===== config.mk =====
export PLATFORM = ihp-sg13g2
export DESIGN_NAME = ascon_enc_arbiter
export DESIGN_NICKNAME = d
export VERILOG_FILES = /design/src/rtl/ascon_enc_arbiter.sv
export SDC_FILE = /design/constraint.sdc
export NUM_CORES = 1
export LEC_CHECK = 0
export ABC_AREA = 1
export BUFFER_PORTS_ARGS = -buffer_cell sg13g2_buf_2
export CAP_MARGIN = 20
export CORE_AREA = 25 25 443 446
export CTS_CLUSTER_SIZE = 4
export DETAILED_ROUTE_END_ITERATION = 10
export DIE_AREA = 0 0 468 471
export GPL_TIMING_DRIVEN = 0
export SLEW_MARGIN = 30
export SYNTH_ARGS = -nofsm -noshare
export SYNTH_HDL_FRONTEND = slang
export SYNTH_SLANG_ARGS = --single-unit

===== constraint.sdc =====
create_clock -name clk -period 26.9 [get_ports clk]
set_clock_uncertainty 0.1 [all_clocks]
set_input_delay 2.69 -clock clk [delete_from_list [all_inputs] [get_ports clk]]
set_output_delay 2.69 -clock clk [all_outputs]
set_load 0.1 [all_outputs]

===== src/rtl/ascon_enc_arbiter.sv =====
// ascon_enc_arbiter
//   Lets NREQ requesters share one ASCON-128 encryption core. Arbitration is
//   round-robin. The arbiter captures the winning requester's operands, pulses
//   core_start, waits for core_fin, and then returns CT/tag tagged with the
//   requester id. Only one job is in flight at a time.
//
//   Optional feature (define macro ASCON_ARB_TIMEOUT_EN): a watchdog runs while
//   the arbiter waits for the core. If it expires, the arbiter returns rsp_err=1
//   with zeroed CT/tag. Without the macro, WAIT holds indefinitely and rsp_err
//   is tied to 0.
//
// Ports
//   clk, rst                          clock (rising edge), async active-high reset
//   req_valid/req_ready               per-requester handshake (req_ready is one-hot)
//   req_key/req_nonce [NREQ*128]      packed operands, requester i at [i*128+:128]
//   req_ad/req_pt     [NREQ*40]       packed operands, requester i at [i*40+:40]
//   rsp_valid/rsp_ready               result handshake
//   rsp_id, rsp_ct, rsp_tag, rsp_err  result payload
//   core_start                        one-cycle start pulse to the core
//   core_key/nonce/ad/pt              registered operands to the core
//   core_fin, core_ct, core_tag       core completion and result
//   busy                              arbiter not idle
module ascon_enc_arbiter #(
    parameter int unsigned NREQ        = 2,
    parameter int unsigned IDW         = 1,
    parameter int unsigned TIMEOUT_CYC = 1024
) (
    input  logic                 clk,
    input  logic                 rst,
    input  logic [NREQ-1:0]      req_valid,
    output logic [NREQ-1:0]      req_ready,
    input  logic [NREQ*128-1:0]  req_key,
    input  logic [NREQ*128-1:0]  req_nonce,
    input  logic [NREQ*40-1:0]   req_ad,
    input  logic [NREQ*40-1:0]   req_pt,
    output logic                 rsp_valid,
    input  logic                 rsp_ready,
    output logic [IDW-1:0]       rsp_id,
    output logic [39:0]          rsp_ct,
    output logic [127:0]         rsp_tag,
    output logic                 rsp_err,
    output logic                 core_start,
    output logic [127:0]         core_key,
    output logic [127:0]         core_nonce,
    output logic [39:0]          core_ad,
    output logic [39:0]          core_pt,
    input  logic                 core_fin,
    input  logic [39:0]          core_ct,
    input  logic [127:0]         core_tag,
    output logic                 busy
);

    typedef enum logic [1:0] {S_IDLE, S_START, S_WAIT, S_RESP} state_t;

    state_t          state;
    logic [IDW-1:0]  ptr;
    logic [IDW-1:0]  winner;
    logic            any_valid;

`ifdef ASCON_ARB_TIMEOUT_EN
    localparam int unsigned CW = (TIMEOUT_CYC > 2) ? $clog2(TIMEOUT_CYC) : 1;
    logic [CW-1:0] wd_cnt;
`else
    assign rsp_err = 1'b0;
`endif

    // Search for the first valid requester, starting at ptr and wrapping
    // modulo NREQ. Only the first hit is kept.
    always_comb begin
        int unsigned    idx;
        logic [IDW-1:0] cand;
        any_valid = 1'b0;
        winner    = '0;
        idx       = 0;
        cand      = '0;
        for (int unsigned k = 0; k < NREQ; k++) begin
            idx  = (32'(ptr) + k) % NREQ;
            cand = IDW'(idx);
            if (req_valid[cand] && !any_valid) begin
                any_valid = 1'b1;
                winner    = cand;
            end
        end
    end

    // Grant is combinational and is only offered while idle. It is forced low
    // during reset so that every output reads 0 while rst is high.
    always_comb begin
        req_ready = '0;
        if (!rst && state == S_IDLE && any_valid)
            req_ready[winner] = 1'b1;
    end

    assign busy = (state != S_IDLE);

    always_ff @(posedge clk or posedge rst) begin
        if (rst) begin
            state      <= S_IDLE;
            ptr        <= '0;
            core_start <= 1'b0;
            core_key   <= '0;
            core_nonce <= '0;
            core_ad    <= '0;
            core_pt    <= '0;
            rsp_valid  <= 1'b0;
            rsp_id     <= '0;
            rsp_ct     <= '0;
            rsp_tag    <= '0;
`ifdef ASCON_ARB_TIMEOUT_EN
            rsp_err    <= 1'b0;
            wd_cnt     <= '0;
`endif
        end else begin
            case (state)
                S_IDLE: begin
                    if (any_valid) begin
                        core_key   <= req_key[32'(winner)*128 +: 128];
                        core_nonce <= req_nonce[32'(winner)*128 +: 128];
                        core_ad    <= req_ad[32'(winner)*40 +: 40];
                        core_pt    <= req_pt[32'(winner)*40 +: 40];
                        rsp_id     <= winner;
                        ptr        <= (32'(winner) == NREQ - 1) ? '0 : winner + IDW'(1);
                        core_start <= 1'b1;
                        state      <= S_START;
                    end
                end
                S_START: begin
                    core_start <= 1'b0;
`ifdef ASCON_ARB_TIMEOUT_EN
                    wd_cnt     <= '0;
`endif
                    state      <= S_WAIT;
                end
                S_WAIT: begin
                    // If fin arrives in the same cycle the watchdog expires,
                    // the normal result is returned.
                    if (core_fin) begin
                        rsp_ct    <= core_ct;
                        rsp_tag   <= core_tag;
                        rsp_valid <= 1'b1;
`ifdef ASCON_ARB_TIMEOUT_EN
                        rsp_err   <= 1'b0;
`endif
                        state     <= S_RESP;
                    end
`ifdef ASCON_ARB_TIMEOUT_EN
                    else if (wd_cnt == CW'(TIMEOUT_CYC - 1)) begin
                        rsp_ct    <= '0;
                        rsp_tag   <= '0;
                        rsp_err   <= 1'b1;
                        rsp_valid <= 1'b1;
                        state     <= S_RESP;
                    end else begin
                        wd_cnt    <= wd_cnt + CW'(1);
                    end
`endif
                end
                S_RESP: begin
                    if (rsp_ready) begin
                        rsp_valid <= 1'b0;
                        state     <= S_IDLE;
                    end
                end
                default: state <= S_IDLE;
            endcase
        end
    end

endmodule


-- Yosys cells after proc, flatten, opt, wreduce, memory -nomap -nowiden
Index checks and enable logic that the tools add are counted.
Widths: inputs -> output; s select.
- register bits: 510
- add/subtract/negate cells: 2
- $mul: 1
- order comparisons: 4
- equality and inequality tests: 6
- shifts and indexed selects: 4
- multiplexer cells: 21
- reductions and logical operators: 15
- operators by type and width (operator ; count):
    $shiftx 256x9->128 ; 2
    $shiftx 80x8->40 ; 2
    $mux 1 ; 13
    $mux 2 ; 4
    $pmux 2 s4 ; 1
    $lt 1x2->1 const B ; 3
    $ne 2x2->1 const B ; 3
    $reduce_and 2->1 ; 3
    $reduce_and 3->1 ; 2
    $reduce_bool 2->1 ; 3
    $eq 2x2->1 const B ; 2
    $logic_and 1x1->1 ; 4
    $mul 1x3->4 const B ; 1
    $pmux 1 s2 ; 2
    $add 1x1->1 const B ; 2
    $eq 2x1->1 const B ; 1
    $logic_not 1->1 ; 2
    $logic_not 2->1 ; 1
    $demux 1 s1 ; 1
    $ge 1x1->1 const B ; 1

-- Depth between registers and ports, before layout
Gate-level depths: netlist of the first run.
- depth after elaboration: 11
- gate-level depth with buffers: 10
- gate-level depth less buffers: 6

-- Worst setup path after synthesis of the first run
No wires, ideal clock.
- path type: input -> output
- from: input port req_valid[1]
- to: output port req_ready[0]
- data arrival time: 3.761 ns
- required time: 24.110 ns
- setup slack: 20.349 ns
- cell stages on the path: 7
- buffers on the path: 3
- cell sequence: buf_8 nor2_2 nor2_2 buf_8 buf_8 nand2_1 nor2_1
- word-level cells in the longest chain between the ends: 11
- elaborated cells on any way between the ends: 17
- RTL lines (item ; line ; RTL):
    start, declared ; 30 ; input logic [NREQ-1:0] req_valid,
    $mux 1 (implied by the code) (2 in series) ; 79 ; if (req_valid[cand] && !any_valid) begin
    $mux 1 ; 79 ;
    $logic_not 1->1 ; 79 ;
    $logic_and 1x1->1 ; 79 ;
    $mux 1 ; 79 ;
    $lt 1x2->1 (implied by the code) or $ge 1x1->1 (tied branches) ; 91 ; req_ready[winner] = 1'b1;
    $logic_and 1x1->1 (implied by the code) ; 91 ;
    $mux 1 (implied by the code) ; 91 ;
    $demux 1 s1 ; 91 ;
    $mux 2 * ; 90 ; if (!rst && state == S_IDLE && any_valid)
    end, declared ; 31 ; output logic [NREQ-1:0] req_ready,
Every way passes the cells marked *; elsewhere a longest branch is shown, timed or not. The select of a mux whose other input is x is not followed.

-- Worst setup path after layout of the first run
- from: input port req_valid[0]
- to: output port req_ready[0]
The elaborated chain is that of the path after synthesis.

==> results of run 1 <==
## cells by family (layout without fill, tap and decap cells)
family,after synthesis,count (layout),synth area share [%]
buffers and inverters,259,2121,11.9
multiplexers,168,168,6.47
AO/OA/AOI/OAI,7,7,0.139
AND/OR/NAND/NOR,1359,1359,28.5
other,1,3,0.0154
flip-flops,510,510,53.0
## sequential cells by signal, summed over array words and instances, names as in the netlist
signal / count
core_nonce: 128
rsp_valid: 1
rsp_tag: 128
core_start: 1
core_ad: 40
core_pt: 40
rsp_ct: 40
ptr: 1
core_key: 128
rsp_id: 1
state: 2
## power by group
| part | switching [W] | internal [W] | total [W] |
|---|---|---|---|
| logic | 0.00193 | 0.000686 | 0.00261 |
| clock network | 0.000356 | 0.000954 | 0.00132 |
| registers | 0.000164 | 0.00154 | 0.00171 |
| total | 0.00245 | 0.00318 | 0.00564 |
## per-layer routing
metal,up-vias,routed length (µm)
Metal1,12600,-
Metal2,13500,111000
Metal3,1220,105000
Metal4,72,11600
Metal5,-,1470
## cell type report
type / count / area (µm²)
tie: 1 / 7.26
timing repair buffer: 1684 / 14700
sequential: 510 / 25000
multi-input combinational: 1534 / 16500
clock buffer: 177 / 8030
clock inverter: 1 / 7.26
antenna: 2 / 10.9
fill: 10500 / 104000
inverter: 10 / 98.0
buffer: 249 / 5490
## worst max-delay path, stage by stage
cell,delay [ns]
sg13g2_buf_2,0.07
sg13g2_nand2_2,0.06
sg13g2_buf_8,0.09
sg13g2_nand2_2,0.04
sg13g2_buf_8,0.08
sg13g2_buf_8,0.07
sg13g2_buf_1,0.23
sg13g2_nand2_1,0.28
sg13g2_nor2_1,0.11
sg13g2_buf_2,0.24
## stage by stage
stage,cells,worst slack [ns]
floorplan,2304,15.34
global placement,3658,10.83
detailed placement,3988,20.14
CTS,4166,20.14
global route,4168,20.07
finish,4168,20.15
## synth_stat cells
library cell / count / area (µm²)
sg13g2_buf_2: 68 / 617
sg13g2_inv_8: 1 / 18.1
sg13g2_nor2_2: 2 / 21.8
sg13g2_buf_8: 111 / 2620
sg13g2_inv_16: 1 / 34.5
sg13g2_a22oi_1: 1 / 10.8
sg13g2_nand3_1: 674 / 6110
sg13g2_inv_2: 1 / 7.26
sg13g2_buf_16: 41 / 1860
sg13g2_nor2_1: 4 / 29.0
sg13g2_buf_1: 4 / 29.0
sg13g2_nand4_1: 336 / 3660
sg13g2_buf_4: 25 / 363
sg13g2_dfrbpq_1: 510 / 25000
sg13g2_tielo: 1 / 7.26
sg13g2_nand2_2: 302 / 3290
sg13g2_nand2_1: 41 / 298
sg13g2_o21ai_1: 6 / 54.4
sg13g2_inv_1: 7 / 38.1
sg13g2_mux2_1: 168 / 3050
## path summary, 6_finish.rpt
path	from	to	slack, ns	depth (start not counted)
max	req_valid[0]	req_ready[0]	20.15	10
min	core_start	core_start	0.20	2
max reg2reg	state[1]	core_key[12]	24.71	12
min reg2reg	core_start	core_start	0.20	2
max in group asynchronous	rst	rsp_ct[6]	22.74	8
min in group asynchronous	rst	core_nonce[36]	2.90	3
==> metrics.log, run 1 <==
INFO  metric syn-cell-area = 0.0471 mm²
INFO  metric fin_nets = 5,013
INFO  metric finalWorstPathRequiredPeriod = between 6 and 7 ns
INFO  metric place_congestion = 0.712
INFO  metric violations_in_the_final_reports = fanout limit
INFO  metric avgViaCountPerCell = between 6 and 7
INFO  metric power_per_cell_area = 80.7 mW/mm²
INFO  metric layout-drive-gt1-share = 50.0%
INFO  metric routed-via-count = 27.4k
INFO  metric power = between 0.005 and 0.006 W
INFO  metric globalRoutemetal4Util = 0.924%
INFO  metric min_path_type = reg2reg
INFO  metric setup.worst_path.end_class = primary output
INFO  metric max_slew_margin = 66.5%
INFO  metric final_hold_viol_count = 0
INFO  metric worstSetupStartpointType = primary input
INFO  metric drt_antenna_net_count = 0
INFO  metric groute.layer.metal3.usage = 21.5%
INFO  metric power.leakage = 7150 nW
INFO  metric ioPinCount = 1,357
INFO  metric setup_violations = 0
INFO  metric cts_setup_buffers = 0
INFO  metric routedWlPerCell = 55.1 µm
INFO  metric setup-tns-final = 0 ns
INFO  metric overall_global_routing_usage = 12.9%
INFO  metric fmaxAchievable = about 150 MHz
INFO  metric area_after_detailed_placement = 0.0618 mm²
INFO  metric layout.cells.most_common = sg13g2_buf_2
INFO  metric core_area = 0.173 mm²
INFO  metric synthToLayoutAreaGrowth = 48.3%
INFO  metric slew_viol_final = 0
INFO  metric global_route_wire_length_before_repair = between 200,000 and 300,000 µm
INFO  metric critical_path_arrival = 3.96 ns
INFO  metric final_cell_area_excluding_filler_cells = 0.0698 mm²
INFO  metric final_cell_mix = sg13g2_buf_2, sg13g2_nand3_1, sg13g2_dfrbpq_1, sg13g2_nand4_1, sg13g2_buf_1
INFO  metric synthesis.yosys.warnings = 1
INFO  metric fin_util = 40.3%
INFO  metric cts_resized = 0
INFO  metric worstPathRequired = around 24 ns
INFO  metric synthesis.nets = around 3.2k
INFO  metric detailedRoute.firstPassIterationCount = 5
INFO  metric cts_hold_repair.buffers = 0
INFO  metric metal2_resource_use_gr = 29.9%
INFO  metric rsz0062_at_grt = false
INFO  metric floorplan.die.width = between 400 and 500 µm
INFO  metric tritoncts = built
INFO  metric grt_max_degree = 17
INFO  metric tritoncts_num_sinks = 510
INFO  metric vdd_ir_drop_max = 1.46 mV
INFO  metric buffer_ports.inserted = 1,354
INFO  metric first_iter_violations = 2,358
INFO  metric clkLatencyLatePin = 0.39 ns
INFO  metric clock-root-buffer = sg13g2_buf_16
INFO  metric worst-slew-pin-transition = 0.840 ns
INFO  metric num_rows = 110
INFO  metric number_of_global_route_vias_before_repair = 28.1k
INFO  metric cts_made_buffers = 177
INFO  metric crit_path_max_fanout = 8
INFO  metric register_bit_count_reported_by_yosys = 510
INFO  metric worstSetupPathType = in2out
INFO  metric die_area = 0.220 mm²
INFO  metric hold-worst-slack = 0.199 ns
INFO  metric timing.final.crit_share = 25.1%
INFO  metric ctsLongestPathBuffers = 4
INFO  metric tapCellCount = 0
INFO  metric grt_overflow = 0
INFO  metric cts-htree-levels = 5
INFO  metric post_synth_num_cell_types = 20
INFO  metric synth_sequential_area_ratio = 53.0%
INFO  metric cts.clk_slew.worst_paths = 0.02 ns
INFO  metric number_of_antenna_violations_at_the_first_check_in_global_routing = 11
INFO  metric status = complete, but fails checks
INFO  metric initial_utilization = 27.2%
INFO  metric drt_drc_violations_left = 0
INFO  metric routed_wl = 230,000 µm
INFO  metric grt.busiest_layer = Metal2
INFO  metric maxCapViolCount = 0
INFO  metric pins_over_their_fanout_limit = 1
INFO  metric synthesis.area_per_instance = 20.4 µm²
INFO  metric die_y = 471 µm
INFO  metric synth_cells = around 2.3k
INFO  metric dp.final_hpwl = 198,000 µm
No activity file was read; power rests on OpenSTA's default activity.
==> run 2: changes to the inputs <==
--- a/config.mk
+++ b/config.mk
@@ -5,13 +5,13 @@
 export SDC_FILE = /design/constraint.sdc
 export NUM_CORES = 1
 export LEC_CHECK = 0
-export ABC_AREA = 1
+export ABC_AREA = 0
 export BUFFER_PORTS_ARGS = -buffer_cell sg13g2_buf_2
 export CAP_MARGIN = 20
-export CORE_AREA = 25 25 443 446
+export CORE_AREA = 25 25 441 444
 export CTS_CLUSTER_SIZE = 4
 export DETAILED_ROUTE_END_ITERATION = 10
-export DIE_AREA = 0 0 468 471
+export DIE_AREA = 0 0 466 469
 export GPL_TIMING_DRIVEN = 0
 export SLEW_MARGIN = 30
 export SYNTH_ARGS = -nofsm -noshare
==> constraint.sdc (replaced) <==
create_clock -name clk -period 6.8 [get_ports clk]
set_clock_uncertainty 0.1 [all_clocks]
set_input_delay 0.68 -clock clk [delete_from_list [all_inputs] [get_ports clk]]
set_output_delay 0.68 -clock clk [all_outputs]
set_load 0.1 [all_outputs]
==> run 2 against run 1 <==
The flow still finishes with violations (fanout limit). Sequential share of layout area decreased by 0.054 points. Cell area increased by 0.15%. Critical endpoint unchanged. Largest power group unchanged. Critical path type is now reg2out. Highest routed layer unchanged. Final cell count increased by 3.4%.
==> metrics.log, run 2 <==
INFO  metric status = complete, but fails checks
INFO  metric violations_in_the_final_reports = fanout limit
INFO  metric grt_overflow = 0
INFO  metric worst-slew-pin-transition = 0.611 ns
INFO  metric synth_largest_area_cell = sg13g2_dfrbpq_1
INFO  metric synthesis.yosys.warnings = 1
INFO  metric worstSetupPathType = reg2out
INFO  metric post-synth-top-area-fraction = 53.5%
INFO  metric die_y = 469 µm
INFO  metric initial_utilization = 27.1%
INFO  metric synth_common_cells = sg13g2_nand4_1, sg13g2_dfrbpq_1, sg13g2_o21ai_1
INFO  metric topRoutingLayerUsed = Metal5
INFO  metric min_path_type = reg2reg
INFO  metric preCtsSetupSlack = roughly 3.4 ns
INFO  metric core_area = 0.173 mm²
INFO  metric ioPinCount = 1,357
INFO  metric cts-htree-levels = 5
INFO  metric metal3_wirelength = 120,000 µm
INFO  metric buffer_ports.inserted = 1,353
INFO  metric register_bit_count_reported_by_yosys = 510
INFO  metric routedWlPerCell = 58.6 µm
INFO  metric detailedRoute.firstPassIterationCount = 6
INFO  metric synth-main-ff-cell = sg13g2_dfrbpq_1
INFO  metric layout.cells.most_common = sg13g2_buf_2
INFO  metric synthesis.area_per_instance = ~20 µm²
INFO  metric drt_antenna_net_count = 0
INFO  metric cts_resized = 0
INFO  metric cts.clk_slew.worst_paths = 0.02 ns
INFO  metric final_hold_viol_count = 0
INFO  metric final_cell_mix = sg13g2_buf_2, sg13g2_nand4_1, sg13g2_dfrbpq_1, sg13g2_buf_1, sg13g2_o21ai_1
INFO  metric drt_drc_violations_left = 0
INFO  metric global_route_wire_length_before_repair = approximately 320,000 µm
INFO  metric critical_path_arrival = 2.57 ns
INFO  metric clkLatencyLatePin = 0.40 ns
INFO  metric hold-worst-slack = around 0.20 ns
INFO  metric tapCellCount = 0
INFO  metric tritoncts = built
INFO  metric clock-root-buffer = sg13g2_buf_16
INFO  metric finalWorstPathRequiredPeriod = 3.35 ns
INFO  metric floorplan.die.width = ~470 µm
INFO  metric largestRegisters = core_key x128, core_nonce x128, rsp_tag x128
INFO  metric synth_sequential_area_ratio = 53.5%
INFO  metric dp.final_hpwl = 216,000 µm
INFO  metric overall_global_routing_usage = 14.3%
INFO  metric wire_length_on_metal2 = 114,000 µm
INFO  metric die_area = 0.219 mm²
INFO  metric cts_setup_buffers = 0
INFO  metric setup_violations = 0
INFO  metric avgViaCountPerCell = around 7.2
INFO  metric max_slew_margin = 75.6%
INFO  metric routed-via-count = 31.2k
INFO  metric syn-cell-area = around 0.047 mm²
INFO  metric synth_cells = roughly 2.4k
INFO  metric power_per_cell_area = 307 mW/mm²
INFO  metric num_rows = 110
INFO  metric cts_hold_repair.buffers = 0
INFO  metric number_of_antenna_violations_at_the_first_check_in_global_routing = 14
INFO  metric pins_over_their_fanout_limit = 1
INFO  metric synth.area.top_cells = sg13g2_dfrbpq_1, sg13g2_nand4_1, sg13g2_mux2_1
INFO  metric timing.final.ws_setup = 3.45 ns
INFO  metric setup.worst_path.end_class = primary output
INFO  metric post-synth-top-count-cell = sg13g2_nand4_1
INFO  metric grt_max_degree = 17
INFO  metric crit_path_max_fanout = 8
INFO  metric power.leakage = 7070 nW
INFO  metric timing.final.crit_share = 49.3%
INFO  metric worstSetupStartpointType = flip-flop
INFO  metric first_iter_violations = approximately 3.4k
INFO  metric ctsLongestPathBuffers = 4
INFO  metric vdd_ir_drop_max = 4.67 mV
INFO  metric place_congestion = 0.670
INFO  metric routed_wl = ~250,000 µm
INFO  metric worstPathRequired = 6.02 ns
INFO  metric layout-drive-gt1-share = 42.4%
INFO  metric maxCapViolCount = 0
INFO  metric number_of_global_route_vias_before_repair = 30.4k
INFO  metric metal4WireLength = about 16,000 µm
INFO  metric synthToLayoutAreaGrowth = 49.7%
INFO  metric synthesis.nets = 3,223
INFO  metric slew_viol_final = 0
INFO  metric fin_nets = around 5.2k
INFO  metric post_synth_num_cell_types = 24
INFO  metric setup-tns-final = 0 ns
INFO  metric nFillCells = 10.4k
INFO  metric tritoncts_num_sinks = 510
INFO  metric rsz0062_at_grt = false
INFO  metric cts_made_buffers = 177
INFO  metric fmaxAchievable = 298 MHz
==> run 2: changes by cell type after synthesis, sizes merged, moves of 2 or more <==
cell | before | now
a21oi | 0 | 2
and2 | 0 | 3
buf | 249 | 327
inv | 10 | 6
nand2 | 343 | 3
nand2b | 0 | 2
nand3 | 674 | 336
nand4 | 336 | 672
nor2 | 6 | 4
o21ai | 6 | 338
==> run 2: cell families after synthesis <==
kind of cell / count (synthesis) / share of synthesized area (%)
AO/OA/AOI/OAI: 342 / 6.65
buffers and inverters: 333 / 10.8
flip-flops: 510 / 53.5
multiplexers: 169 / 6.56
other: 1 / 0.0155
AND/OR/NAND/NOR: 1022 / 22.5
==> run 2: layer usage <==
metal / vias up / GRT usage [%]
Metal5: - / 0.398
Metal4: 155 / 1.10
Metal2: 15500 / 31.9
Metal3: 2019 / 24.5
Metal1: 13500 / -
==> run 2: critical path, cell delays in order, from the launching register on <==
cell	delay [ns]
sg13g2_dfrbpq_1	0.17
sg13g2_buf_8	0.08
sg13g2_nor2_2	0.07
sg13g2_buf_8	0.09
sg13g2_buf_16	0.07
sg13g2_buf_1	0.47
sg13g2_buf_8	0.20
sg13g2_buf_1	0.25
sg13g2_buf_8	0.16
sg13g2_buf_1	0.17
sg13g2_and4_1	0.20
sg13g2_buf_2	0.22
==> run 2: layout make-up <==
| type | instances | area (µm²) | share of cell area, % |
|---|---|---|---|
| repair buffers | 1748 | 15100 | 21.7 |
| clock buffers | 177 | 8030 | 11.5 |
| diodes | 5 | 27.2 | 0.0389 |
| multi-input cells | 1533 | 16700 | 23.8 |
| flip-flops and latches | 510 | 25000 | 35.7 |
| plain buffers | 327 | 5020 | 7.18 |
| tie cells | 1 | 7.26 | 0.0104 |
| clock inverters | 1 | 7.26 | 0.0104 |
| inverters | 6 | 39.9 | 0.0571 |
==> run 2: metrics by stage <==
| stage | total power (W) | utilization (%) | std cells | instance area (µm²) |
|---|---|---|---|---|
| after floorplan | 0.0135 | - | 2377 | 46700 |
| final | 0.0215 | 40.5 | 4308 | 69900 |
| after global routing | 0.0220 | 40.5 | 4308 | 69900 |
| after global placement | 0.0160 | 34.2 | 3730 | 59000 |
| after CTS | 0.0214 | 40.5 | 4303 | 69900 |
| after detailed placement | 0.0162 | 35.8 | 4125 | 61900 |
==> run 2: final timing paths <==
path                       startpoint              to  slack, ns  cells past startpoint
max in group asynchronous         rst     core_pt[11]       4.51                      8
hold / removal                    ptr             ptr       0.20                      2
min in group asynchronous         rst    core_key[11]       0.95                      4
setup / recovery             state[0]    req_ready[0]       3.45                     11
setup reg to reg             state[0]  core_nonce[79]       4.06                     11
hold reg to reg                   ptr             ptr       0.20                      2
==> run 2: power by group <==
part           internal [W]  total, W  switching, W
sequential          0.00604   0.00657      0.000537
clock               0.00378   0.00521       0.00143
combinational       0.00233   0.00972       0.00739
==> run 3: changes to the inputs <==
--- a/config.mk
+++ b/config.mk
@@ -8,10 +8,10 @@
 export ABC_AREA = 0
 export BUFFER_PORTS_ARGS = -buffer_cell sg13g2_buf_2
 export CAP_MARGIN = 20
-export CORE_AREA = 25 25 441 444
+export CORE_AREA = 25 25 439 442
 export CTS_CLUSTER_SIZE = 4
 export DETAILED_ROUTE_END_ITERATION = 10
-export DIE_AREA = 0 0 466 469
+export DIE_AREA = 0 0 464 467
 export GPL_TIMING_DRIVEN = 0
 export SLEW_MARGIN = 30
 export SYNTH_ARGS = -nofsm -noshare
==> constraint.sdc (replaced) <==
create_clock -name clk -period 3.03 [get_ports clk]
set_clock_uncertainty 0.1 [all_clocks]
set_input_delay 0.303 -clock clk [delete_from_list [all_inputs] [get_ports clk]]
set_output_delay 0.303 -clock clk [all_outputs]
set_load 0.1 [all_outputs]
==> run 3 against run 2 <==
The flow still finishes with violations (fanout limit). Sequential power up 130%. Flip-flop and latch count unchanged. Worst setup slack worse by 3.2 ns. Routed wire length up 10%. Non-clock buffer count up 839.
==> metrics.log, run 3 (synthesis results as in run 2) <==
INFO  metric status = complete, but fails checks
INFO  metric violations_in_the_final_reports = fanout limit
INFO  metric drt_antenna_net_count = 0
INFO  metric fmaxAchievable = 363 MHz
INFO  metric worst-slew-pin-transition = 0.671 ns
INFO  metric crit_path_max_fanout = 8
INFO  metric routedWlPerCell = 54.0 µm
INFO  metric setup_violations = 0
INFO  metric slack_of_the_worst_reg_to_reg_path = 0.28 ns
INFO  metric endpoint = core_nonce[56]
INFO  metric tapCellCount = 0
INFO  metric layout.cells.most_common = sg13g2_buf_2
INFO  metric dp.final_hpwl = roughly 220,000 µm
INFO  metric metal3_wirelength = about 130,000 µm
INFO  metric worstPathRequired = 3.21 ns
INFO  metric routed-via-count = around 37k
INFO  metric cts.clk_slew.worst_paths = 0.02 ns
INFO  metric tritoncts_num_sinks = 510
INFO  metric crit_path_top_delay_cell = sg13g2_buf_1
INFO  metric layout-drive-gt1-share = 35.6%
INFO  metric num_rows = 109
INFO  metric worst_path_largest_cell_delay = 0.44 ns
INFO  metric critical_path_arrival = 2.94 ns
INFO  metric clock-root-buffer = sg13g2_buf_16
INFO  metric floorplan.die.width = approximately 460 µm
INFO  metric multi_input_area = about 0.017 mm²
INFO  metric nFillCells = 9,001
INFO  metric initial_utilization = 27.4%
INFO  metric detailedRoute.firstPassIterationCount = 7
INFO  metric worstReg2RegStart = state[0]
INFO  metric hold-worst-slack = 0.0875 ns
INFO  metric number_of_global_route_vias_before_repair = 35.3k
INFO  metric grt_overflow = 0
INFO  metric tritoncts = built
INFO  metric drt_drc_violations_left = 0
INFO  metric finalWorstPathRequiredPeriod = 2.75 ns
INFO  metric final_cell_mix = sg13g2_buf_2, sg13g2_dlygate4sd3_1, sg13g2_nand4_1, sg13g2_dfrbpq_1, sg13g2_buf_1
INFO  metric vdd_ir_drop_max = 12.9 mV
INFO  metric critical_path.reg2reg.endpoint = core_nonce[56]
INFO  metric max_slew_margin = 73.2%
INFO  metric die_y = 467 µm
INFO  metric number_of_antenna_violations_at_the_first_check_in_global_routing = 20
INFO  metric first_iter_violations = 4,305
INFO  metric setup-tns-final = 0 ns
INFO  metric buffer_ports.inserted = 1,353
INFO  metric cts_made_buffers = 177
INFO  metric metal4WireLength = 26,100 µm
INFO  metric wire_length_on_metal2 = 123,000 µm
INFO  metric core_area = 0.170 mm²
INFO  metric ioPinCount = 1,357
INFO  metric ctsLongestPathBuffers = 4
INFO  metric register_area = 0.0250 mm²
INFO  metric rsz0062_at_grt = false
INFO  metric maxCapViolCount = 0
INFO  metric power_per_cell_area = 623 mW/mm²
INFO  metric power.leakage = 6420 nW
INFO  metric grt_max_degree = 17
INFO  metric global_route_wire_length_before_repair = about 360,000 µm
INFO  metric timing.final.crit_share = 90.8%
INFO  metric pins_over_their_fanout_limit = 1
INFO  metric synthToLayoutAreaGrowth = 79.0%
INFO  metric fin_nets = approximately 6.0k
INFO  metric path_common_cell = sg13g2_buf_8
INFO  metric fin_util = between 40% and 50%
INFO  metric largestRegisters = core_key x128, core_nonce x128, rsp_tag x128
INFO  metric cts-htree-levels = 5
INFO  metric overall_global_routing_usage = 15.8%
INFO  metric length_in_cells_of_the_worst_reg_to_reg_path = 12
INFO  metric timing.critical_path.from = state[0]
INFO  metric clkLatencyLatePin = 0.41 ns
INFO  metric die_area = 0.217 mm²
INFO  metric slew_viol_final = 0
INFO  metric avgViaCountPerCell = 7.10
INFO  metric routed_wl = 278,000 µm
INFO  metric place_congestion = 0.671
INFO  metric min_path_type = in2reg
INFO  metric setup.worst_path.end_class = flip-flop
INFO  metric worstSetupPathType = reg2reg
INFO  metric worstSetupStartpointType = flip-flop
INFO  metric critical_path.cell_chain = buf_8 > nor2_2 > buf_8 > buf_16 > buf_2 > buf_16 > buf_1 > buf_8 > buf_1 > nand4_1 > nand3_1 > dlygate4sd3_1
INFO  metric final_hold_viol_count = 0
## run 3: cell count changes in the layout (fill, tap and decap cells not counted), sizes merged
cell         before   now
buf            2252  2255
dlygate4sd3       0   836
antennanp         5     9
## run 3: per-layer routing
layer,vias to the layer above,track usage (%),part of all wire [%]
Metal1,15200,-,-
Metal2,18000,36.0,44
Metal3,3129,25.9,45
Metal4,228,2.28,9.4
Metal5,-,0.385,0.91
## run 3: critical path: cells and delay by family (launching register included)
family        cells  cell delay (ns)
flops             1             0.18
simple gates      3             0.34
buf+inv           9             1.99
## run 3: worst min-delay path by stage
stage	startpoint	endpoint	cells past startpoint
after floorplan	ptr	ptr	2
after global placement	core_start	core_start	2
after detailed placement	core_start	core_start	2
after CTS	req_key[89]	core_key[89]	3
after global routing	req_nonce[78]	core_nonce[78]	3
final	req_nonce[52]	core_nonce[52]	3
## run 3: timing repair
action | in CTS | in global routing
setup endpoints to repair | 0 | 61
resized for setup | 0 | 2
hold buffers | 836 | 0
setup buffers | 0 | 0
endpoints found under the hold margin | 506 | 0
## run 3: report_power, final
group          internal, W  switching [W]
Clock              0.00847        0.00328
Combinational      0.00811         0.0174
Sequential          0.0136        0.00133
Total               0.0301         0.0220
## run 3: per-stage QoR
stage	total power, W	area (µm²)	setup WS (ns)	instances
final	0.0521	83600	0.277	5151
after floorplan	0.0300	46700	0.732	2377
after detailed placement	0.0363	61900	0.242	4128
after global placement	0.0356	59000	-0.0473	3730
after global routing	0.0533	83600	0.115	5148
after CTS	0.0512	83600	0.00548	5142
## run 3: area by class of cell
| class | instances | area share (%) |
|---|---|---|
| Antenna cell | 9 | 0.0586 |
| Buffer | 327 | 6.00 |
| Clock buffer | 177 | 9.60 |
| Clock inverter | 1 | 0.00868 |
| Inverter | 6 | 0.0607 |
| Multi-Input combinational cell | 1533 | 19.9 |
| Sequential cell | 510 | 29.9 |
| Tie cell | 1 | 0.00868 |
| Timing Repair Buffer | 2587 | 34.5 |
